===== src/rtl/mem_bus_ctrl_if.sv =====
// CPU load/store request bus: req/we/addr/wdata/bytemode held by the master until a one-cycle ack.
// rdata is valid with ack and held by the controller until the next read completes.
interface mem_bus_ctrl_if;
  logic        req;
  logic        we;
  logic [31:0] addr;
  logic [31:0] wdata;
  logic [4:0]  bytemode;
  logic        ack;
  logic [31:0] rdata;

  modport master (output req, we, addr, wdata, bytemode, input ack, rdata);
  modport slave  (input req, we, addr, wdata, bytemode, output ack, rdata);
endinterface


===== src/rtl/mem_bus_ctrl.sv =====
// Multi-cycle controller for banked SRAM, UART (only with MEM_BUS_UART_EN) and LED/display registers.
// Latency to ack: SRAM WAIT_CYCLES+2, UART UART_PULSE+1, MMIO 1; requester holds req until ack.
module mem_bus_ctrl #(
  parameter int BANKS       = 2,
  parameter int ADDR_W      = 20,
  parameter int WAIT_CYCLES = 1,
  parameter int UART_PULSE  = 2
) (
  input  logic                clk,
  input  logic                reset_n,
  mem_bus_ctrl_if.slave       bus,
  output logic [ADDR_W-1:0]   sram_addr,
  input  logic [32*BANKS-1:0] sram_dq_i,
  output logic [31:0]         sram_dq_o,
  output logic [BANKS-1:0]    sram_dq_oe,
  output logic [3:0]          sram_be_n,
  output logic [BANKS-1:0]    sram_ce_n,
  output logic                sram_oe_n,
  output logic                sram_we_n,
  output logic                uart_rdn,
  output logic                uart_wrn,
  input  logic                uart_dataready,
  input  logic                uart_tbre,
  input  logic                uart_tsre,
  output logic [15:0]         leds,
  output logic [7:0]          dpys
);

  localparam int BW = (BANKS > 1) ? $clog2(BANKS) : 1;
  localparam logic [31:0] A_UDAT  = 32'hBFD003F8;
  localparam logic [31:0] A_USTAT = 32'hBFD003FC;
  localparam logic [31:0] A_LED   = 32'hBFD00400;
  localparam logic [31:0] A_DPY   = 32'hBFD00408;

  typedef enum logic [2:0] {IDLE, SETUP, ACCESS, UPULSE, DONE} state_t;
  typedef enum logic [1:0] {K_SRAM, K_UART, K_MMIO} kind_t;
  typedef struct packed {
    logic        we;
    logic [31:0] addr;
    logic [31:0] wdata;
    logic [4:0]  bm;
  } req_t;

  state_t           state_q, state_d;
  logic [3:0]       cnt_q, cnt_d;
  req_t             req_q, cur;
  kind_t            kind;
  logic [BW-1:0]    bank_sel;
  logic [BANKS-1:0] bank_oh, ce_n_d, dq_oe_d;
  logic [31:0]      bank_rd, rd_ext, wr_rep, mmio_rd;
  logic             accept, last_access, sx, oe_n_d, we_n_d;

  // Outputs for the first cycle are computed from the live inputs while IDLE, later from the latched copy.
  assign accept      = (state_q == IDLE) && bus.req;
  assign cur         = (state_q == IDLE) ? {bus.we, bus.addr, bus.wdata, bus.bytemode} : req_q;
  assign last_access = (state_q == ACCESS) && (cnt_q == 4'(WAIT_CYCLES - 1));
  assign sx          = ~cur.bm[4];

  always_comb begin
    kind = K_SRAM;
    if (cur.addr == A_LED || cur.addr == A_DPY || cur.addr == A_USTAT) kind = K_MMIO;
`ifdef MEM_BUS_UART_EN
    else if (cur.addr == A_UDAT) kind = K_UART;
`else
    else if (cur.addr == A_UDAT) kind = K_MMIO;
`endif
  end

  generate
    if (BANKS > 1) begin : g_bank
      assign bank_sel = cur.addr[ADDR_W+2 +: BW];
    end else begin : g_nobank
      assign bank_sel = '0;
    end
  endgenerate

  always_comb begin
    bank_oh = '0;
    bank_rd = '0;
    for (int b = 0; b < BANKS; b++) begin
      if (bank_sel == BW'(b)) begin
        bank_oh[b] = 1'b1;
        bank_rd    = sram_dq_i[32*b +: 32];
      end
    end
  end

  // Lane masks other than single bytes and aligned halves fall through to a full word.
  always_comb begin
    rd_ext = bank_rd;
    wr_rep = cur.wdata;
    case (cur.bm[3:0])
      4'b0001: begin rd_ext = {{24{sx & bank_rd[7]}},  bank_rd[7:0]};   wr_rep = {4{cur.wdata[7:0]}}; end
      4'b0010: begin rd_ext = {{24{sx & bank_rd[15]}}, bank_rd[15:8]};  wr_rep = {4{cur.wdata[7:0]}}; end
      4'b0100: begin rd_ext = {{24{sx & bank_rd[23]}}, bank_rd[23:16]}; wr_rep = {4{cur.wdata[7:0]}}; end
      4'b1000: begin rd_ext = {{24{sx & bank_rd[31]}}, bank_rd[31:24]}; wr_rep = {4{cur.wdata[7:0]}}; end
      4'b0011: begin rd_ext = {{16{sx & bank_rd[15]}}, bank_rd[15:0]};  wr_rep = {2{cur.wdata[15:0]}}; end
      4'b1100: begin rd_ext = {{16{sx & bank_rd[31]}}, bank_rd[31:16]}; wr_rep = {2{cur.wdata[15:0]}}; end
      default: ;
    endcase
  end

`ifdef MEM_BUS_UART_EN
  logic rdn_d, wrn_d, last_pulse;
  assign last_pulse = (state_q == UPULSE) && (cnt_q == 4'(UART_PULSE - 1));
  assign mmio_rd    = (cur.addr == A_USTAT) ? {30'b0, uart_dataready, uart_tbre & uart_tsre} : 32'b0;
`else
  logic unused_uart;
  assign unused_uart = ^{uart_dataready, uart_tbre, uart_tsre, 4'(UART_PULSE)};
  assign mmio_rd     = 32'b0;
  assign uart_rdn    = 1'b1;
  assign uart_wrn    = 1'b1;
`endif

  always_comb begin
    state_d = state_q;
    cnt_d   = cnt_q;
    case (state_q)
      IDLE: begin
        if (bus.req) begin
          cnt_d = '0;
          case (kind)
            K_SRAM:  state_d = SETUP;
            K_UART:  state_d = UPULSE;
            default: state_d = DONE;
          endcase
        end
      end
      SETUP:  begin state_d = ACCESS; cnt_d = '0; end
      ACCESS: begin
        if (last_access) state_d = DONE;
        else             cnt_d   = cnt_q + 4'd1;
      end
`ifdef MEM_BUS_UART_EN
      UPULSE: begin
        if (last_pulse) state_d = DONE;
        else            cnt_d   = cnt_q + 4'd1;
      end
`endif
      DONE:    state_d = IDLE;
      default: state_d = IDLE;
    endcase
  end

  // Strobe values for the state being entered, so every strobe leaves a flop.
  always_comb begin
    ce_n_d  = '1;
    dq_oe_d = '0;
    oe_n_d  = 1'b1;
    we_n_d  = 1'b1;
`ifdef MEM_BUS_UART_EN
    rdn_d   = 1'b1;
    wrn_d   = 1'b1;
    if (kind == K_UART) begin
      if (cur.we) begin
        if (state_d inside {UPULSE, DONE}) dq_oe_d[0] = 1'b1;
        if (state_d == UPULSE) wrn_d = 1'b0;
      end else if (state_d == UPULSE) begin
        rdn_d = 1'b0;
      end
    end
`endif
    if (kind == K_SRAM) begin
      if (cur.we) begin
        if (state_d inside {SETUP, ACCESS, DONE}) begin
          ce_n_d  = ~bank_oh;
          dq_oe_d = bank_oh;
        end
        if (state_d == ACCESS) we_n_d = 1'b0;
      end else if (state_d inside {SETUP, ACCESS}) begin
        ce_n_d = ~bank_oh;
        oe_n_d = 1'b0;
      end
    end
  end

  always_ff @(posedge clk or negedge reset_n) begin
    if (!reset_n) begin
      state_q <= IDLE;
      cnt_q   <= '0;
    end else begin
      state_q <= state_d;
      cnt_q   <= cnt_d;
    end
  end

  always_ff @(posedge clk or negedge reset_n) begin
    if (!reset_n) begin
      sram_ce_n  <= '1;
      sram_dq_oe <= '0;
      sram_oe_n  <= 1'b1;
      sram_we_n  <= 1'b1;
      bus.ack    <= 1'b0;
    end else begin
      sram_ce_n  <= ce_n_d;
      sram_dq_oe <= dq_oe_d;
      sram_oe_n  <= oe_n_d;
      sram_we_n  <= we_n_d;
      bus.ack    <= (state_d == DONE);
    end
  end

`ifdef MEM_BUS_UART_EN
  always_ff @(posedge clk or negedge reset_n) begin
    if (!reset_n) begin
      uart_rdn <= 1'b1;
      uart_wrn <= 1'b1;
    end else begin
      uart_rdn <= rdn_d;
      uart_wrn <= wrn_d;
    end
  end
`endif

  always_ff @(posedge clk or negedge reset_n) begin
    if (!reset_n) begin
      req_q     <= '0;
      sram_addr <= '0;
      sram_be_n <= '1;
      sram_dq_o <= '0;
      bus.rdata <= '0;
      leds      <= '0;
      dpys      <= '0;
    end else begin
      if (accept) begin
        req_q <= cur;
        if (kind == K_SRAM) begin
          sram_addr <= cur.addr[ADDR_W+1:2];
          sram_be_n <= ~cur.bm[3:0];
          if (cur.we) sram_dq_o <= wr_rep;
        end
`ifdef MEM_BUS_UART_EN
        if (kind == K_UART && cur.we) sram_dq_o <= cur.wdata;
`endif
        if (kind == K_MMIO) begin
          if (cur.we) begin
            if (cur.addr == A_LED) leds <= cur.wdata[15:0];
            if (cur.addr == A_DPY) dpys <= cur.wdata[7:0];
          end else begin
            bus.rdata <= mmio_rd;
          end
        end
      end
      if (last_access && !req_q.we) bus.rdata <= rd_ext;
`ifdef MEM_BUS_UART_EN
      if (last_pulse && !req_q.we) bus.rdata <= {24'b0, sram_dq_i[7:0]};
`endif
    end
  end

endmodule


===== src/flat_wrapper.sv =====
// flat-port wrapper written by rule: the top's interface ports become plain ports
module mem_bus_ctrl_flat 
#(
  parameter int BANKS       = 2,
  parameter int ADDR_W      = 20,
  parameter int WAIT_CYCLES = 1,
  parameter int UART_PULSE  = 2
)
  (clk, reset_n, sram_addr, sram_dq_i, sram_dq_o, sram_dq_oe, sram_be_n, sram_ce_n, sram_oe_n, sram_we_n, uart_rdn, uart_wrn, uart_dataready, uart_tbre, uart_tsre, leds, dpys, bus_req, bus_we, bus_addr, bus_wdata, bus_bytemode, bus_ack, bus_rdata);
  mem_bus_ctrl_if bus_i ();
  input  logic clk;
  input  logic reset_n;
  output logic [ADDR_W-1:0] sram_addr;
  input  logic [32*BANKS-1:0] sram_dq_i;
  output logic [31:0] sram_dq_o;
  output logic [BANKS-1:0] sram_dq_oe;
  output logic [3:0] sram_be_n;
  output logic [BANKS-1:0] sram_ce_n;
  output logic sram_oe_n;
  output logic sram_we_n;
  output logic uart_rdn;
  output logic uart_wrn;
  input  logic uart_dataready;
  input  logic uart_tbre;
  input  logic uart_tsre;
  output logic [15:0] leds;
  output logic [7:0] dpys;
  input wire logic [$bits(bus_i.req)-1:0] bus_req;
  input wire logic [$bits(bus_i.we)-1:0] bus_we;
  input wire logic [$bits(bus_i.addr)-1:0] bus_addr;
  input wire logic [$bits(bus_i.wdata)-1:0] bus_wdata;
  input wire logic [$bits(bus_i.bytemode)-1:0] bus_bytemode;
  output wire logic [$bits(bus_i.ack)-1:0] bus_ack;
  output wire logic [$bits(bus_i.rdata)-1:0] bus_rdata;
  assign bus_i.req = bus_req;
  assign bus_i.we = bus_we;
  assign bus_i.addr = bus_addr;
  assign bus_i.wdata = bus_wdata;
  assign bus_i.bytemode = bus_bytemode;
  assign bus_ack = bus_i.ack;
  assign bus_rdata = bus_i.rdata;
  mem_bus_ctrl #(.BANKS(BANKS), .ADDR_W(ADDR_W), .WAIT_CYCLES(WAIT_CYCLES), .UART_PULSE(UART_PULSE)) u_core (.clk(clk), .reset_n(reset_n), .bus(bus_i), .sram_addr(sram_addr), .sram_dq_i(sram_dq_i), .sram_dq_o(sram_dq_o), .sram_dq_oe(sram_dq_oe), .sram_be_n(sram_be_n), .sram_ce_n(sram_ce_n), .sram_oe_n(sram_oe_n), .sram_we_n(sram_we_n), .uart_rdn(uart_rdn), .uart_wrn(uart_wrn), .uart_dataready(uart_dataready), .uart_tbre(uart_tbre), .uart_tsre(uart_tsre), .leds(leds), .dpys(dpys));
endmodule

===== config.mk =====
export PLATFORM = ihp-sg13g2
export DESIGN_NAME = mem_bus_ctrl_flat
export DESIGN_NICKNAME = d
export VERILOG_FILES = /design/src/rtl/mem_bus_ctrl_if.sv /design/src/rtl/mem_bus_ctrl.sv /design/src/flat_wrapper.sv
export SDC_FILE = /design/constraint.sdc
export NUM_CORES = 1
export LEC_CHECK = 0
export BUFFER_PORTS_ARGS = -buffer_cell sg13g2_buf_2
export CAP_MARGIN = 5
export CORE_ASPECT_RATIO = 0.5
export CORE_UTILIZATION = 49
export DETAILED_ROUTE_END_ITERATION = 10
export HOLD_SLACK_MARGIN = 0.02
export PLACE_DENSITY = 0.8
export SYNTH_ARGS = -nofsm -noshare
export SYNTH_HDL_FRONTEND = slang
export SYNTH_SLANG_ARGS = --single-unit

===== constraint.sdc =====
create_clock -name clk -period 3.2 [get_ports clk]
set_clock_uncertainty 0.2 [all_clocks]
set_input_delay 0.32 -clock clk [delete_from_list [all_inputs] [get_ports clk]]
set_output_delay 0.32 -clock clk [all_outputs]
set_load 0.02 [all_outputs]

===== ihp-sg13g2_excerpts/config.mk =====
# Excerpt of ihp-sg13g2/config.mk
# The design's config.mk overrides what is set with ?=.
export DONT_USE_CELLS += \
sg13g2_lgcp_1 \
sg13g2_sighold \
sg13g2_slgcp_1 \
sg13g2_dfrbp_2
export IO_PLACER_V ?= Metal2
export IO_PLACER_H ?= Metal3
export MIN_ROUTING_LAYER    ?= Metal2
export MAX_ROUTING_LAYER    ?= Metal5

===== ihp-sg13g2_excerpts/tech.lef =====
# Excerpt of ihp-sg13g2/lef/sg13g2_tech.lef
LAYER Metal1
  TYPE ROUTING ;
  DIRECTION HORIZONTAL ;
  PITCH 0.42 ;
  WIDTH 0.16 ;
END Metal1
LAYER Metal2
  TYPE ROUTING ;
  DIRECTION VERTICAL ;
  PITCH 0.48 ;
  WIDTH 0.20 ;
END Metal2
LAYER Metal3
  TYPE ROUTING ;
  DIRECTION HORIZONTAL ;
  PITCH 0.42 ;
  WIDTH 0.20 ;
END Metal3
LAYER Metal4
  TYPE ROUTING ;
  DIRECTION VERTICAL ;
  PITCH 0.48 ;
  WIDTH 0.20 ;
END Metal4
LAYER Metal5
  TYPE ROUTING ;
  DIRECTION HORIZONTAL ;
  PITCH 0.42 ;
  WIDTH 0.20 ;
END Metal5
# Excerpt of ihp-sg13g2/lef/sg13g2_stdcell.lef
SITE CoreSite
  CLASS CORE ;
  SIZE 0.48 BY 3.78 ;
END CoreSite

===== ihp-sg13g2_excerpts/setRC.tcl =====
# Excerpt of ihp-sg13g2/setRC.tcl
# Resistance in kohm and capacitance in pF, per um of wire. Final timing uses extracted values instead.
set_layer_rc -layer Metal2 -resistance 2.53519E-03 -capacitance 1.69121E-04
set_layer_rc -layer Metal3 -resistance 1.54329E-03 -capacitance 1.82832E-04
set_layer_rc -layer Metal4 -resistance 6.31424E-04 -capacitance 1.66454E-04
set_layer_rc -layer Metal5 -resistance 6.84051E-04 -capacitance 8.57431E-05
set_wire_rc -signal -resistance 2.07259E-03 -capacitance 1.73072E-04
set_wire_rc -clock -resistance 2.48603E-03 -capacitance 1.44812E-04

===== ihp-sg13g2_excerpts/cells.lib =====
/* An excerpt, not the whole library; the values are those that the flow read. Cells: for some kinds
   of gate, the type with the most instances after synthesis of the first run. Some cells of the
   worst setup path after layout of the first run are included. Some of that path's arcs have their
   delay table, in full. Everything else is left out. */
/* ihp-sg13g2/lib/sg13g2_stdcell_typ_1p20V_25C.lib */
library (sg13g2_stdcell_typ_1p20V_25C) {
  delay_model : table_lookup;
  capacitive_load_unit (1,pf);
  leakage_power_unit : "1pW";
  time_unit : "1ns";
  voltage_unit : "1V";
  nom_temperature : 25;
  nom_voltage : 1.2;
  operating_conditions (sg13g2_stdcell_typ_1p20V_25C) {
    process : 1;
    temperature : 25;
    voltage : 1.2;
  }
  lu_table_template (TIMING_DELAY_7x7ds1) {
    variable_1 : input_net_transition;
    variable_2 : total_output_net_capacitance;
  }
  cell (sg13g2_buf_1) {
    area : 7.2576;
    pin (X) {
      direction : "output";
      function : "A";
      max_capacitance : 0.3;
      timing () {
        related_pin : "A";
        timing_sense : positive_unate;
        timing_type : combinational;
        cell_rise (TIMING_DELAY_7x7ds1) {
          index_1 ("0.0186, 0.0966, 0.174, 0.3294, 0.6408, 1.263, 2.5074");
          index_2 ("0.001, 0.0234, 0.039, 0.0648, 0.108, 0.18, 0.3");
          values ( \
            "0.0497009, 0.115315, 0.158891, 0.230819, 0.350969, 0.551218, 0.884669", \
            "0.0829743, 0.149228, 0.192875, 0.26469, 0.385024, 0.585176, 0.91895", \
            "0.103788, 0.170779, 0.214343, 0.286279, 0.406452, 0.606907, 0.940268", \
            "0.132908, 0.202704, 0.246186, 0.317797, 0.437829, 0.63809, 0.971759", \
            "0.172056, 0.249008, 0.292117, 0.363637, 0.483223, 0.683356, 1.01661", \
            "0.224761, 0.315172, 0.358203, 0.429152, 0.5489, 0.747993, 1.08054", \
            "0.295565, 0.406667, 0.45348, 0.525325, 0.64542, 0.845755, 1.1786" \
          );
        }
      }
    }
    pin (A) {
      direction : "input";
      capacitance : 0.00226339;
    }
  }
  cell (sg13g2_dfrbpq_1) {
    area : 48.9888;
    cell_leakage_power : 510.516;
    pin (Q) {
      direction : "output";
      function : "IQ";
      max_capacitance : 0.3;
    }
    pin (CLK) {
      direction : "input";
      capacitance : 0.00276968;
    }
    pin (D) {
      direction : "input";
      capacitance : 0.00141962;
    }
    pin (RESET_B) {
      direction : "input";
      capacitance : 0.00508666;
    }
    ff (IQ,IQN) {
      clear : "RESET_B'";
      clocked_on : "CLK";
      next_state : "D";
    }
  }
  cell (sg13g2_mux2_1) {
    area : 18.144;
    cell_leakage_power : 246.339;
    pin (X) {
      direction : "output";
      function : "(!S*A0)+(S*A1)";
      max_capacitance : 0.3;
    }
    pin (A0) {
      direction : "input";
      capacitance : 0.00278055;
    }
    pin (A1) {
      direction : "input";
      capacitance : 0.00288461;
    }
    pin (S) {
      direction : "input";
      capacitance : 0.00505031;
    }
  }
  cell (sg13g2_nand2_1) {
    area : 7.2576;
    cell_leakage_power : 81.2456;
    pin (Y) {
      direction : "output";
      function : "!(A*B)";
      max_capacitance : 0.3;
      timing () {
        related_pin : "A";
        timing_sense : negative_unate;
        timing_type : combinational;
        cell_fall (TIMING_DELAY_7x7ds1) {
          index_1 ("0.0186, 0.0966, 0.174, 0.3294, 0.6408, 1.263, 2.5074");
          index_2 ("0.001, 0.0234, 0.039, 0.0648, 0.108, 0.18, 0.3");
          values ( \
            "0.0301493, 0.124142, 0.187883, 0.29313, 0.469409, 0.762919, 1.25192", \
            "0.0529312, 0.165599, 0.230177, 0.335584, 0.511926, 0.805905, 1.2946", \
            "0.0657727, 0.201198, 0.27019, 0.377409, 0.55381, 0.84744, 1.33675", \
            "0.083334, 0.257155, 0.338092, 0.455491, 0.636576, 0.930417, 1.41947", \
            "0.108238, 0.339725, 0.442995, 0.58445, 0.789091, 1.09727, 1.58804", \
            "0.142924, 0.458353, 0.594399, 0.778627, 1.03151, 1.38982, 1.91688", \
            "0.191579, 0.617376, 0.80621, 1.05328, 1.38733, 1.84044, 2.47157" \
          );
        }
      }
    }
    pin (A) {
      direction : "input";
      capacitance : 0.00288593;
    }
    pin (B) {
      direction : "input";
      capacitance : 0.00297812;
    }
  }
  cell (sg13g2_or3_1) {
    area : 12.7008;
    pin (X) {
      direction : "output";
      function : "(A+B+C)";
      max_capacitance : 0.3;
      timing () {
        related_pin : "A";
        timing_sense : positive_unate;
        timing_type : combinational;
        cell_rise (TIMING_DELAY_7x7ds1) {
          index_1 ("0.0186, 0.0966, 0.174, 0.3294, 0.6408, 1.263, 2.5074");
          index_2 ("0.001, 0.0234, 0.039, 0.0648, 0.108, 0.18, 0.3");
          values ( \
            "0.0645564, 0.132197, 0.175907, 0.247575, 0.367481, 0.566365, 0.897842", \
            "0.105442, 0.173477, 0.217147, 0.288899, 0.408647, 0.608101, 0.939378", \
            "0.133239, 0.202366, 0.245998, 0.317735, 0.437532, 0.636829, 0.968314", \
            "0.174046, 0.245745, 0.289029, 0.360503, 0.480099, 0.67908, 1.01067", \
            "0.231771, 0.310101, 0.353214, 0.424589, 0.543907, 0.742666, 1.07424", \
            "0.308918, 0.400592, 0.444142, 0.51498, 0.633435, 0.831727, 1.16281", \
            "0.411124, 0.523262, 0.569597, 0.641246, 0.760746, 0.959053, 1.28954" \
          );
        }
      }
    }
    pin (A) {
      direction : "input";
      capacitance : 0.00259423;
    }
    pin (B) {
      direction : "input";
      capacitance : 0.00252763;
    }
    pin (C) {
      direction : "input";
      capacitance : 0.00240308;
    }
  }
}

# Word level (Yosys, flattened, before mapping)
# Index checks and enable logic that the tools add are counted.
dict set report classes {
  n_addsub 1
  n_mul 0
  div 0
  magnitude_cmp 0
  eq_ne 20
  shift 0
  n_mux 32
  bitwise_logic 7
  reduce_logical 22
}
# op count
set ops {}
lappend ops {{32-bit case mux with 6 select lines} 1}
lappend ops {{32-bit 2-to-1 mux} 5}
lappend ops {{32-bit equality test, second input constant} 4}
lappend ops {{70-bit 2-to-1 mux} 1}
lappend ops {{32-bit case mux with 2 select lines} 1}
lappend ops {{2-bit 2-to-1 mux} 9}
lappend ops {{4-bit case mux with 3 select lines} 1}
lappend ops {{3-bit case mux with 3 select lines} 1}
lappend ops {{3-bit AND reduction} 3}
lappend ops {{4-bit by 2-bit equality test with 1-bit output, second input constant} 2}
lappend ops {{4-bit equality test, second input constant} 2}
lappend ops {{1-bit 2-to-1 mux} 8}
lappend ops {{4-bit 2-to-1 mux} 2}
lappend ops {{4-bit AND reduction} 2}
lappend ops {{3-bit by 1-bit equality test with 1-bit output, second input constant} 2}
lappend ops {{3-bit by 2-bit equality test with 1-bit output, second input constant} 2}
lappend ops {{3-bit 2-to-1 mux} 2}
lappend ops {{2-bit != test, second input constant} 3}
lappend ops {{3-bit case mux with 2 select lines} 1}
lappend ops {{2-bit nonzero test} 3}
lappend ops {{3-bit nonzero test} 2}
lappend ops {{4-bit by 1-bit adder with 4-bit output, second input constant} 1}
lappend ops {{1-bit AND} 4}
lappend ops {{4-bit by 1-bit equality test with 1-bit output, second input constant} 1}
lappend ops {{16 further kinds} 19}
dict set report totals {
  ff_bits 196
  latch_bits 0
  ram_bits 0
  mem_bits_ro 0
  in_bits 140
  output_inout_bits 121
  wordCells 99
  n_memories 0
}

# Longest topological paths before layout
# Gate-level depths: netlist of the first run.
dict set report logic_depth {
  ltp_word 15
  mapped_depth 12
  depth_no_buf 6
}

# Worst setup path after synthesis of the first run
# No wires, ideal clock.
dict set report synth_timing {
  path_kind {reg-to-reg}
  from {register u_core.bus.ack (netlist name)}
  to {register u_core.sram_addr[10]}
  setup_time_ns 0.117
  arrival_time_ns 1.435
  required_time_ns 2.883
  slack_ns 1.448
  path_stages_with_launch 11
  n_path_buf 4
  period_less_slack_ns 1.752
  path_cell_list {dfrbpq_1 or3_1 buf_8 and4_1 nand4_1 a221oi_1 buf_4 nor2_2 buf_8 buf_16 mux2_1}
}
# item line_no
set synth_rtl {}
lappend synth_rtl {{end signal: assignment} mem_bus_ctrl.sv:228} ;# sram_addr <= cur.addr[ADDR_W+1:2];
lappend synth_rtl {{end: declaration} mem_bus_ctrl.sv:12} ;# output logic [ADDR_W-1:0] sram_addr,

# Worst setup path after layout of the first run
dict set report layout_timing {
  from {register u_core.state_q[1]}
  to {register u_core.bus.rdata[16] (netlist name)}
}
dict set report layout_between {
  elab_chain_cells 9
  elab_cells_between_ends 33
  classes_between {13 x eq/ne; 6 x mux; 5 x bitwise; 9 x reduce/logical}
}
# item line_no
set layout_rtl {}
lappend layout_rtl {{start: declaration} mem_bus_ctrl.sv:44} ;# state_t state_q, state_d;
lappend layout_rtl {{start signal: assignment} mem_bus_ctrl.sv:182} ;# state_q <= state_d;
lappend layout_rtl {{3-bit logical NOT} {mem_bus_ctrl.sv:54, mem_bus_ctrl.sv:55}}
lappend layout_rtl {{70-bit 2-to-1 mux} mem_bus_ctrl.sv:55} ;# assign cur = (state_q == IDLE) ? {bus.we, bus.addr, bus.wdata, bus.bytemode} : req_q;
lappend layout_rtl {{32-bit equality test} mem_bus_ctrl.sv:61} ;# if (cur.addr == A_LED || cur.addr == A_DPY || cur.addr == A_USTAT) kind = K_MMIO;
lappend layout_rtl {{1-bit logical OR (2 in a row)} mem_bus_ctrl.sv:61}
lappend layout_rtl {{2-bit 2-to-1 mux} mem_bus_ctrl.sv:61}
lappend layout_rtl {{2-bit equality test} mem_bus_ctrl.sv:235} ;# if (kind == K_MMIO) begin
lappend layout_rtl {{2-bit nonzero test (no source line)} --}
lappend layout_rtl {{3-bit AND reduction (no source line)} --}
# Parallel ways exist; a longest one is shown, timed or not.
# A chain may end at the register's enable or synchronous reset.

# The excerpt's cells in the synthesized netlist of the first run
# cell_type count total_area_um2
set synth_cell_usage {}
lappend synth_cell_usage {mux2_1 196 3556.2}
lappend synth_cell_usage {dfrbpq_1 195 9552.8}
lappend synth_cell_usage {nand2_1 94 682.2}
lappend synth_cell_usage {or3_1 20 254.0}
lappend synth_cell_usage {buf_1 20 145.2}
lappend synth_cell_usage {{types not in the excerpt (31)} 423 4423.2}
lappend synth_cell_usage {total 948 18613.6}

# Worst setup path after layout of the first run, arc by arc
# Extracted parasitics: loads include the wires, and delays are computed at the effective capacitance, not at the whole load.
dict set report layout_launch {
  path_kind {reg-to-reg}
  launch_clk_at_ns 0.3693
}
# cell_type arc edge_in_out input_wire_delay_ns in_slew_ns load_cap_pF cell_delay_ns
set layout_arcs {}
lappend layout_arcs {dfrbpq_1 {CLK -> Q} {rise -> rise} 0.0000 0.0280 0.0361 0.2612}
lappend layout_arcs {or3_1 {A -> X} {rise -> rise} 0.0003 0.1513 0.0384 0.2353}
lappend layout_arcs {buf_1 {A -> X} {rise -> rise} 0.0008 0.1615 0.0464 0.2311}
lappend layout_arcs {buf_1 {A -> X} {rise -> rise} 0.0010 0.1942 0.0332 0.2020}
lappend layout_arcs {buf_1 {A -> X} {rise -> rise} 0.0001 0.1414 0.0239 0.1630}
lappend layout_arcs {o21ai_1 {B1 -> Y} {rise -> fall} 0.0002 0.1043 0.0034 0.0650}
lappend layout_arcs {a21o_1 {B1 -> X} {fall -> fall} 0.0000 0.0530 0.0349 0.1957}
lappend layout_arcs {a221oi_1 {B2 -> Y} {fall -> rise} 0.0003 0.1187 0.0248 0.3572}
lappend layout_arcs {buf_1 {A -> X} {rise -> rise} 0.0004 0.3626 0.0223 0.2039}
lappend layout_arcs {buf_1 {A -> X} {rise -> rise} 0.0001 0.1019 0.0340 0.1800}
lappend layout_arcs {nand2_1 {A -> Y} {rise -> fall} 0.0007 0.1442 0.0062 0.0904}
lappend layout_arcs {nand3_1 {B -> Y} {fall -> rise} 0.0001 0.0663 0.0029 0.0527}
dict set report layout_path_end {
  arrival_time_ns 2.6108
  required_time_ns 3.2483
  slack_ns 0.6376
}

==> impl_metrics.tcl, run 1 <==
set metrics [dict create \
    synth-seq-cells 195 \
    reg2reg_from "u_core.state_q[1]" \
    clock_sinks 195 \
    nets 1494 \
    vias 9159 \
    seq_area_frac_synth_pct 51.3 \
    place_congestion 0.514 \
    setup_tns_ns 0 \
    cpPeakStageDelay_ns 0.36 \
    viasPerCell 6.76 \
    clk_pin_slew_ns 0.03 \
    cp.arrival_ns 2.61 \
    syn_area_per_cell_um2 19.6 \
    groute.usage.overall_pct 11.0 \
    cts_buffer_depth 3 \
    fp-row-count 36 \
    power.leakage_nw 1080 \
    hold_ws_ns 0.0707 \
    syn_inst 948 \
    nFillCells 1741 \
    required_ns 3.25 \
    synth_top_cell_by_area "dfrbpq_1" \
    drv_fanout 1 \
    finalWirelength_mm 46.4 \
    synth.area.top_cells "dfrbpq_1, mux2_1, a221oi_1" \
    end_kind "register" \
    cts_setup_buffers 0 \
    reg2reg_to "u_core.bus.rdata[16]" \
    fmax_ghz 0.390 \
    diodes 0 \
    hold_viol 0 \
    drv_cap 0 \
    cts_root_buf "buf_8" \
    dieArea_um2 53700 \
    finalSetupViolCount 0 \
    place_hpwl_mm 35.0 \
    die_w_um 311 \
    cpMostUsedCell "buf_1" \
    route.detailed.drc 0 \
    crit_cells 11 \
    crit_type "reg -> reg" \
    drtIter0Drc 775 \
    htree_levels 5 \
    cts_made_buffers 49 \
    min_period_ns 2.56 \
    yosys_warnings 1 \
    fin_area_um2 23500 \
    antenna_found_initial 0 \
    gr-total-overflow 0 \
    crit_buf_inv 5 \
    synth.distinct_cells 36 \
    ios 261 \
    grt_max_degree 17 \
    mostFrequentLayoutCells "buf_2, mux2_1, dfrbpq_1, buf_1, nand2_1" \
    cp_slowest_cell "a221oi_1" \
    portBuffers 255 \
    grt_pass1_vias 9251 \
    clk_latency_ns 0.37 \
    core-area_um2 37400 \
    final_common_cell "buf_2" \
    area_growth_pct 26.0 \
    ff2ff_path_depth 11 \
    violations "fanout limit" \
    crit_fanout 8 \
    critical_path.endpoint "u_core.bus.rdata[16]" \
    synth_top_area_share_pct 51.3 \
    crit_chain "or3_1 -> buf_1 -> buf_1 -> buf_1 -> o21ai_1 -> a21o_1 -> a221oi_1 -> buf_1 -> buf_1 -> nand2_1 -> nand3_1" \
    first_pass_iters 5 \
    slew_violations 0 \
    startpoint "u_core.state_q[1]" \
    grt_pass1_wl_mm 70.1 \
    tapCellCount 0 \
    max_slew_margin_pct 74.0 \
    die_h_um 173 \
    rsz0062_at_grt "no" \
    critPathTopFamily "buffers and inverters" \
    vdd_drop_max_uv 8030 \
    postRouteAntennaNets 0 \
    timing.final.crit_share_pct 80.1 \
    drive_gt1_share_pct 23.2 \
    placed_area_um2 20800 \
    worst-r2r-setup-slack_ns 0.64 \
    start_util_pct 49.7 \
    synth_area_um2 18600 \
    cts_tree "built" \
    status "finished with violations" \
    powerDensity_nw_per_um2 490 \
    tightest_slew_ns 0.652 \
    cts.repair.resized 0 \
    wire_per_inst_um 34.3 \
    critPathLaunchType "register" \
    hold_class "in -> reg" \
]
## cells by family (layout without fill, tap and decap cells)
family	Yosys count	after routing	synth area share (%)
mux	196	196	19.1
buf+inv	136	542	6.68
flops	195	195	51.3
xor+xnor	2	2	0.156
simple gates	264	264	13.0
other cells	1	2	0.0390
compound gates	154	154	9.66
## worst min-delay path, stage by stage
cell,delay [ns]
buf_2,0.07
nand2_1,0.11
nor2_2,0.10
## worst min-delay path by stage
stage | startpoint | to | cells past startpoint
finish | bus_req | u_core.state_q[0] | 3
global placement | u_core.req_q[66] | u_core.req_q[66] | 2
detailed placement | u_core.bus.rdata[8] | u_core.bus.rdata[8] | 2
floorplan | u_core.req_q[66] | u_core.req_q[66] | 2
global route | sram_dq_i[22] | u_core.bus.rdata[22] | 4
CTS | bus_req | u_core.state_q[0] | 3
## layout make-up
class	instances	area (um2)	area share [%]
inverter	59	321	1.37
sequential	195	9550	40.7
clock buffer	49	1500	6.41
timing repair buffer	431	4240	18.1
clock inverter	3	16.3	0.0696
tie	2	14.5	0.0619
multi-input combinational	616	7810	33.3
## metrics by stage
stage | util, % | power, mW | setup WS (ns) | instances
2_1_floorplan | - | 7.95 | 1.45 | 949
3_3_place_gp | 55.5 | 8.94 | 0.747 | 1232
3_5_place_dp | 55.5 | 9.10 | 0.675 | 1232
4_1_cts | 62.7 | 11.4 | 0.665 | 1355
5_1_grt | 62.7 | 12.0 | 0.428 | 1355
6_report | 62.7 | 11.5 | 0.638 | 1355
## Yosys cell counts, drive strengths merged
cell    instances
mux2          196
dfrbpq        195
nand2          95
buf            77
inv            59
a221oi         54
o21ai          38
a21oi          30
nand3          28
a21o           24
or3            20
and2           19
nor2           18
nand4          17
nor3           16
nor4           13
nor2b          10
a22oi           8
nand2b          8
nand3b          6
or2             5
and3            4
or4             3
and4            2
xor2            2
tiehi           1
## layer usage
metal   track usage [%]  up-vias  routed length (um)
Metal5                0        -                  17
Metal4            0.802        4                3060
Metal3             14.2      412               16700
Metal2             31.0     4375               26600
Metal1                -     4368                   -
## report_power, final
group          internal (mW)  switching [mW]
combinational           1.89            2.23
sequential              4.72           0.406
clock                   1.49           0.774
## sequential cells by signal, indices dropped and copies added (netlist names)
| name | cells |
|---|---|
| u_core.req_q | 70 |
| u_core.bus.rdata | 32 |
| u_core.sram_dq_o | 32 |
| u_core.sram_addr | 20 |
| u_core.leds | 16 |
| u_core.dpys | 8 |
| u_core.cnt_q | 4 |
| u_core.sram_be_n | 4 |
| u_core.sram_ce_n | 2 |
| u_core.sram_dq_oe | 2 |
| u_core.state_q | 2 |
| u_core.bus.ack | 1 |
| u_core.sram_oe_n | 1 |
| u_core.sram_we_n | 1 |
## repair_timing
| action | in CTS | in global routing |
|---|---|---|
| endpoints found under the setup margin | 0 | 0 |
| hold endpoints to repair | 91 | 0 |
| hold buffers | 71 | 0 |
Note: power is estimated with default switching activity, not from simulation.
==> run 2: changes to the inputs <==
--- a/config.mk
+++ b/config.mk
@@ -5,13 +5,14 @@
 export SDC_FILE = /design/constraint.sdc
 export NUM_CORES = 1
 export LEC_CHECK = 0
+export ABC_AREA = 1
 export BUFFER_PORTS_ARGS = -buffer_cell sg13g2_buf_2
 export CAP_MARGIN = 5
 export CORE_ASPECT_RATIO = 0.5
 export CORE_UTILIZATION = 49
 export DETAILED_ROUTE_END_ITERATION = 10
 export HOLD_SLACK_MARGIN = 0.02
-export PLACE_DENSITY = 0.8
+export PLACE_DENSITY = 0.82
 export SYNTH_ARGS = -nofsm -noshare
 export SYNTH_HDL_FRONTEND = slang
 export SYNTH_SLANG_ARGS = --single-unit
==> constraint.sdc (replaced) <==
create_clock -name clk -period 2.2 [get_ports clk]
set_clock_uncertainty 0.2 [all_clocks]
set_input_delay 0.22 -clock clk [delete_from_list [all_inputs] [get_ports clk]]
set_output_delay 0.22 -clock clk [all_outputs]
set_load 0.02 [all_outputs]
==> run 2 against run 1 <==
Against the previous run:
- the run still ends with fanout limit unresolved
- cell area is 9.6% higher
- sequential power is 42% higher
- hold slack better by 0.016 ns
- wire length is 6.6% higher
- highest routed layer unchanged
- synthesized cell count is 43% higher
- combinational power is 82% higher
- critical path depth is 4 higher
- first-iteration DRC count is 5.4% lower
- non-clock buffer count is 78 higher
==> impl_metrics.tcl, run 2 <==
set metrics [dict create \
    status "finished with violations" \
    violations "fanout limit" \
    drv_cap 0 \
    core-area_um2 38000 \
    clk_pin_slew_ns 0.02 \
    required_ns 2.15 \
    cts_root_buf "buf_16" \
    post-place-ws_ns 0.0605 \
    slew_violations 0 \
    area_growth_pct 34.2 \
    metal4RoutedLength_mm 3.60 \
    place_hpwl_mm 35.8 \
    fp-row-count 36 \
    min_period_ns 2.16 \
    finalSetupViolCount 0 \
    viasPerCell 6.04 \
    clk_latency_ns 0.29 \
    syn_inst 1357 \
    powerDensity_nw_per_um2 752 \
    seq_area_frac_synth_pct 49.9 \
    reg_top3 "u_core.req_q (70), u_core.bus.rdata (32), u_core.sram_dq_o (32)" \
    start_util_pct 50.4 \
    route.detailed.drc 0 \
    synth.distinct_cells 30 \
    synth_common_cells "nand2_1, dfrbpq_1, o21ai_1" \
    fin_area_um2 25700 \
    cpPeakStageDelay_ns 0.22 \
    reg2reg_from "u_core.bus.ack" \
    crit_fanout 8 \
    end_kind "register" \
    highest_layer "Metal5" \
    cp.arrival_ns 2.11 \
    vdd_drop_max_uv 21400 \
    power.leakage_nw 1000 \
    synth.most_common_cell "nand2_1" \
    tapCellCount 0 \
    nets 1972 \
    synth_top_area_share_pct 49.9 \
    dieArea_um2 55000 \
    largest_reg_flops 70 \
    startpoint "u_core.bus.ack" \
    groute.usage.overall_pct 11.4 \
    nFillCells 1728 \
    hold_viol 0 \
    wire_per_inst_um 27.0 \
    route.metal3.wl_mm 18.8 \
    drtIter0Drc 733 \
    gr-total-overflow 0 \
    crit_buf_inv 4 \
    fmax_ghz 0.463 \
    clock_sinks 195 \
    synth_area_um2 19200 \
    crit_type "reg -> reg" \
    first_pass_iters 5 \
    ff2ff_path_depth 15 \
    place_congestion 0.488 \
    hold_class "reg -> reg" \
    placed_area_um2 22100 \
    timing.final.crit_share_pct 98.2 \
    grt_max_degree 17 \
    max_slew_margin_pct 83.3 \
    grt_pass1_vias 10600 \
    finalWirelength_mm 49.5 \
    syn_area_per_cell_um2 14.1 \
    critPathTopFamily "simple AND/OR/NAND/NOR gates" \
    diodes 0 \
    crit_chain "nor2_2 -> nand2_2 -> buf_8 -> buf_1 -> nand2_1 -> nand2_1 -> nor2_1 -> nand2_2 -> nor2_1 -> nand2_1 -> nand2_2 -> a21oi_2 -> buf_1 -> buf_2 -> o21ai_1" \
    grt_pass1_wl_mm 73.5 \
    critPathLaunchType "register" \
    die_h_um 175 \
    critical_path.endpoint "u_core.sram_addr[11]" \
    tightest_slew_ns 0.418 \
    postRouteAntennaNets 0 \
    cts_made_buffers 49 \
    antenna_found_initial 0 \
    largest-register "u_core.req_q" \
    cts_buffer_depth 3 \
    drt-metal2-wl_mm 27.1 \
    synth-seq-cells 195 \
    reg2reg_to "u_core.sram_addr[11]" \
    worst-r2r-setup-slack_ns 0.04 \
    drive_gt1_share_pct 23.0 \
    crit_cells 15 \
    htree_levels 5 \
    cts_tree "built" \
    synth_flop_cell "dfrbpq_1" \
    synth_top_cell_by_area "dfrbpq_1" \
    portBuffers 255 \
    die_w_um 315 \
    ios 261 \
    final.setup.worst_slack_ns 0.0398 \
    synth.area.top_cells "dfrbpq_1, nand2_1, o21ai_1" \
    cp_slowest_cell "dfrbpq_1" \
    vias 11100 \
    mostFrequentLayoutCells "nand2_1, buf_2, dfrbpq_1, o21ai_1, inv_1" \
    yosys_warnings 1 \
    final_common_cell "nand2_1" \
    drv_fanout 1 \
]
[run 2: changes by cell type after synthesis, sizes merged, moves of 13 or more]
cell,change
o21ai,+105
nand4,-15
nor3,-13
nand2,+284
nor4,-13
inv,+84
a221oi,-53
nand2b,+21
a21oi,+70
or3,-20
nor2,+117
a21o,-24
nand3,+64
mux2,-175
[run 2: final cells by class]
class	count	area, um2	area share, %
sequential	195	9550	37.2
inverter	143	800	3.11
multi-input combinational	932	7930	30.9
clock inverter	3	16.3	0.0635
tie	2	14.5	0.0565
timing repair buffer	509	5170	20.1
clock buffer	49	2220	8.65
[run 2: layer usage]
metal   up-vias  GRT usage [%]
Metal1     5412              -
Metal2     5086           30.1
Metal5        -              0
Metal3      567           16.0
Metal4        6          0.872
[run 2: report_power, final]
group          switching (mW)  internal (mW)
Combinational            4.66           2.85
Clock                    1.30           3.23
Sequential              0.509           6.78
[run 2: metrics by stage]
| stage | std cells | util, % | setup TNS [ns] | hold WS (ns) | power [mW] |
|---|---|---|---|---|---|
| CTS | 1821 | 67.0 | 0 | 0.0460 | 18.9 |
| finish | 1833 | 67.6 | 0 | 0.0871 | 19.3 |
| floorplan | 1358 | - | 0 | 0.0668 | 12.0 |
| global route | 1833 | 67.6 | -2.12 | 0.0645 | 20.3 |
| global placement | 1697 | 58.0 | 0 | 0.0768 | 14.1 |
| detailed placement | 1697 | 58.0 | 0 | 0.0807 | 14.2 |
[run 2: logic make-up after synthesis]
logic type	share of synthesized area, %
AOI/OAI and AO/OA	11.8
buffers and inverters	8.93
DFF	49.9
muxes	1.99
other	0.0379
and+or+nand+nor	27.4
[run 2: worst min path at each step]
stage | cells past startpoint | slack, ns | from | to
after floorplan | 2 | 0.07 | u_core.sram_be_n[0] | u_core.sram_be_n[0]
after global placement | 2 | 0.08 | u_core.sram_dq_o[7] | u_core.sram_dq_o[7]
after detailed placement | 2 | 0.08 | u_core.leds[4] | u_core.leds[4]
after CTS | 5 | 0.05 | bus_req | u_core.sram_dq_oe[0]
after global routing | 5 | 0.06 | bus_req | u_core.sram_dq_oe[0]
final | 2 | 0.09 | u_core.sram_addr[3] | u_core.sram_addr[3]
[run 2: worst register-to-register path: cells and delay by family, from the launching register on]
family                 cells  stage delay (ns)
flip-flops                 1             0.22
buffers and inverters      4             0.51
AO/OA/AOI/OAI              2             0.21
AND/OR/NAND/NOR            9             0.87
[run 2: what timing repair did]
item / 4_1_cts / 5_1_grt
hold buffers: 70 / 0
pin swaps: 1 / 10
gates cloned: 0 / 0
setup buffers: 2 / 12
endpoints found under the hold margin: 84 / 0
resized for setup: 0 / 40
setup endpoints to repair: 1 / 109
==> run 3: changes to the inputs <==
--- a/config.mk
+++ b/config.mk
@@ -12,7 +12,7 @@
 export CORE_UTILIZATION = 49
 export DETAILED_ROUTE_END_ITERATION = 10
 export HOLD_SLACK_MARGIN = 0.02
-export PLACE_DENSITY = 0.82
+export PLACE_DENSITY = 0.79
 export SYNTH_ARGS = -nofsm -noshare
 export SYNTH_HDL_FRONTEND = slang
 export SYNTH_SLANG_ARGS = --single-unit
==> constraint.sdc (replaced) <==
create_clock -name clk -period 2.3 [get_ports clk]
set_clock_uncertainty 0.2 [all_clocks]
set_input_delay 0.23 -clock clk [delete_from_list [all_inputs] [get_ports clk]]
set_output_delay 0.23 -clock clk [all_outputs]
set_load 0.02 [all_outputs]
==> run 3 against run 2 <==
Against the previous run:
- the flow still finishes with violations (fanout limit)
- worst setup slack better by 0.098 ns
- clock-buffer cell count stayed put
- maximum frequency is essentially flat
- total power decreased by 5.7%
- sequential power decreased by 4.5%
- register-to-register slack better by 0.098 ns
- critical path depth did not move
==> impl_metrics.tcl, run 3 (same netlist as run 2, synthesis figures left out) <==
set metrics [dict create \
    post-place-ws_ns 0.00850 \
    vdd_drop_max_uv 19300 \
    cp_slowest_cell "dfrbpq_1" \
    viasPerCell 5.98 \
    max_slew_margin_pct 79.4 \
    cpPeakStageDelay_ns 0.20 \
    gr-total-overflow 0 \
    cts_buffer_depth 3 \
    reg_top3 "u_core.req_q (70), u_core.bus.rdata (32), u_core.sram_dq_o (32)" \
    end_kind "register" \
    crit_chain "nor2_2 -> buf_2 -> buf_1 -> nand3_1 -> nand2_2 -> nor2_2 -> nand2_1 -> nand2_1 -> nor2_2 -> nand2_2 -> buf_2 -> buf_2 -> nor2_1 -> a21oi_1 -> o21ai_1" \
    dieArea_um2 55000 \
    cts_root_buf "buf_16" \
    powerDensity_nw_per_um2 716 \
    hold_class "reg -> reg" \
    diodes 0 \
    grt_pass1_wl_mm 74.1 \
    grt_max_degree 17 \
    wire_per_inst_um 26.8 \
    drtIter0Drc 652 \
    portBuffers 255 \
    htree_levels 5 \
    tightest_slew_ns 0.518 \
    timing.final.crit_share_pct 94.0 \
    drv_cap 0 \
    cts_made_buffers 49 \
    mostFrequentLayoutCells "nand2_1, buf_2, dfrbpq_1, inv_1, o21ai_1" \
    slew_violations 0 \
    min_period_ns 2.16 \
    nets 1967 \
    status "finished with violations" \
    violations "fanout limit" \
    place_congestion 0.501 \
    area_growth_pct 33.0 \
    finalSetupViolCount 0 \
    finalWirelength_mm 48.9 \
    core-area_um2 38000 \
    rsz0062_at_grt "yes" \
    cts_tree "built" \
    hold_viol 0 \
    required_ns 2.24 \
    power.leakage_nw 1000 \
    clock_sinks 195 \
    drive_gt1_share_pct 21.2 \
    final_common_cell "nand2_1" \
    vias 10900 \
    largest-register "u_core.req_q" \
    first_pass_iters 5 \
    crit_buf_inv 4 \
    tapCellCount 0 \
    cp.arrival_ns 2.10 \
    clk_latency_ns 0.29 \
    largest_reg_flops 70 \
    die_h_um 175 \
    hold_ws_ns 0.0849 \
    postRouteAntennaNets 0 \
    start_util_pct 50.4 \
    grt_pass1_vias 10700 \
    drv_fanout 1 \
    crit_type "reg -> reg" \
    critPathTopFamily "simple AND/OR/NAND/NOR gates" \
    final.setup.worst_slack_ns 0.138 \
    die_w_um 315 \
    fp-row-count 36 \
    antenna_found_initial 0 \
    crit_fanout 8 \
    critPathLaunchType "register" \
    clk_pin_slew_ns 0.03 \
    place_hpwl_mm 37.0 \
    groute.usage.overall_pct 11.4 \
    ios 261 \
    p_total_mw 18.2 \
    fmax_ghz 0.462 \
    route.detailed.drc 0 \
    setup_tns_ns 0 \
]
run 3: routing by layer:
metal	global-route usage (%)	wire, um
Metal5	0	11
Metal4	0.732	2880
Metal3	15.9	18800
Metal2	30.5	27300
run 3: stage by stage:
stage	cells	instance area (um2)	util (%)
4_1_cts	1811	25200	66.4
3_3_place_gp	1690	21900	57.5
6_report	1828	25500	67.0
5_1_grt	1828	25500	67.0
2_1_floorplan	1358	19200	-
3_5_place_dp	1690	21900	57.5
run 3: worst paths after layout:
path	startpoint	to	slack [ns]	cells past startpoint
min in group asynchronous	reset_n	u_core.leds[6]	0.33	2
worst min register to register	u_core.sram_dq_o[18]	u_core.sram_dq_o[18]	0.08	2
worst max-delay path	u_core.bus.ack	u_core.sram_dq_o[16]	0.14	15
worst min-delay path	u_core.sram_dq_o[18]	u_core.sram_dq_o[18]	0.08	2
worst max register to register	u_core.bus.ack	u_core.sram_dq_o[16]	0.14	15
max in group asynchronous	reset_n	u_core.sram_addr[1]	0.84	5
run 3: where the power goes:
part | switching (mW) | total [mW] | internal (mW)
logic | 4.40 | 6.94 | 2.54
registers | 0.473 | 6.96 | 6.49
clock network | 1.24 | 4.33 | 3.09
total | 6.12 | 18.2 | 12.1
run 3: final cells by class:
cell class | instances | area (um2)
fillers | 1789 | 12500
flip-flops and latches | 195 | 9550
multi-input cells | 932 | 7900
repair buffers | 504 | 4970
clock buffers | 49 | 2220
inverters | 143 | 802
clock inverters | 3 | 16.3
tie cells | 2 | 14.5
run 3: what timing repair did:
action	CTS	global route
endpoints found under the hold margin	82	1
endpoints found under the setup margin	0	109
resized for setup	0	25
setup buffers	0	18
hold buffers	69	1
run 3: tightest hold or removal path, delay by kind of cell, from the launching register on:
| family | cells | cell delay, ns |
|---|---|---|
| flip-flops | 1 | 0.17 |
| AND/OR/NAND/NOR | 1 | 0.04 |
| AO/OA/AOI/OAI | 1 | 0.04 |
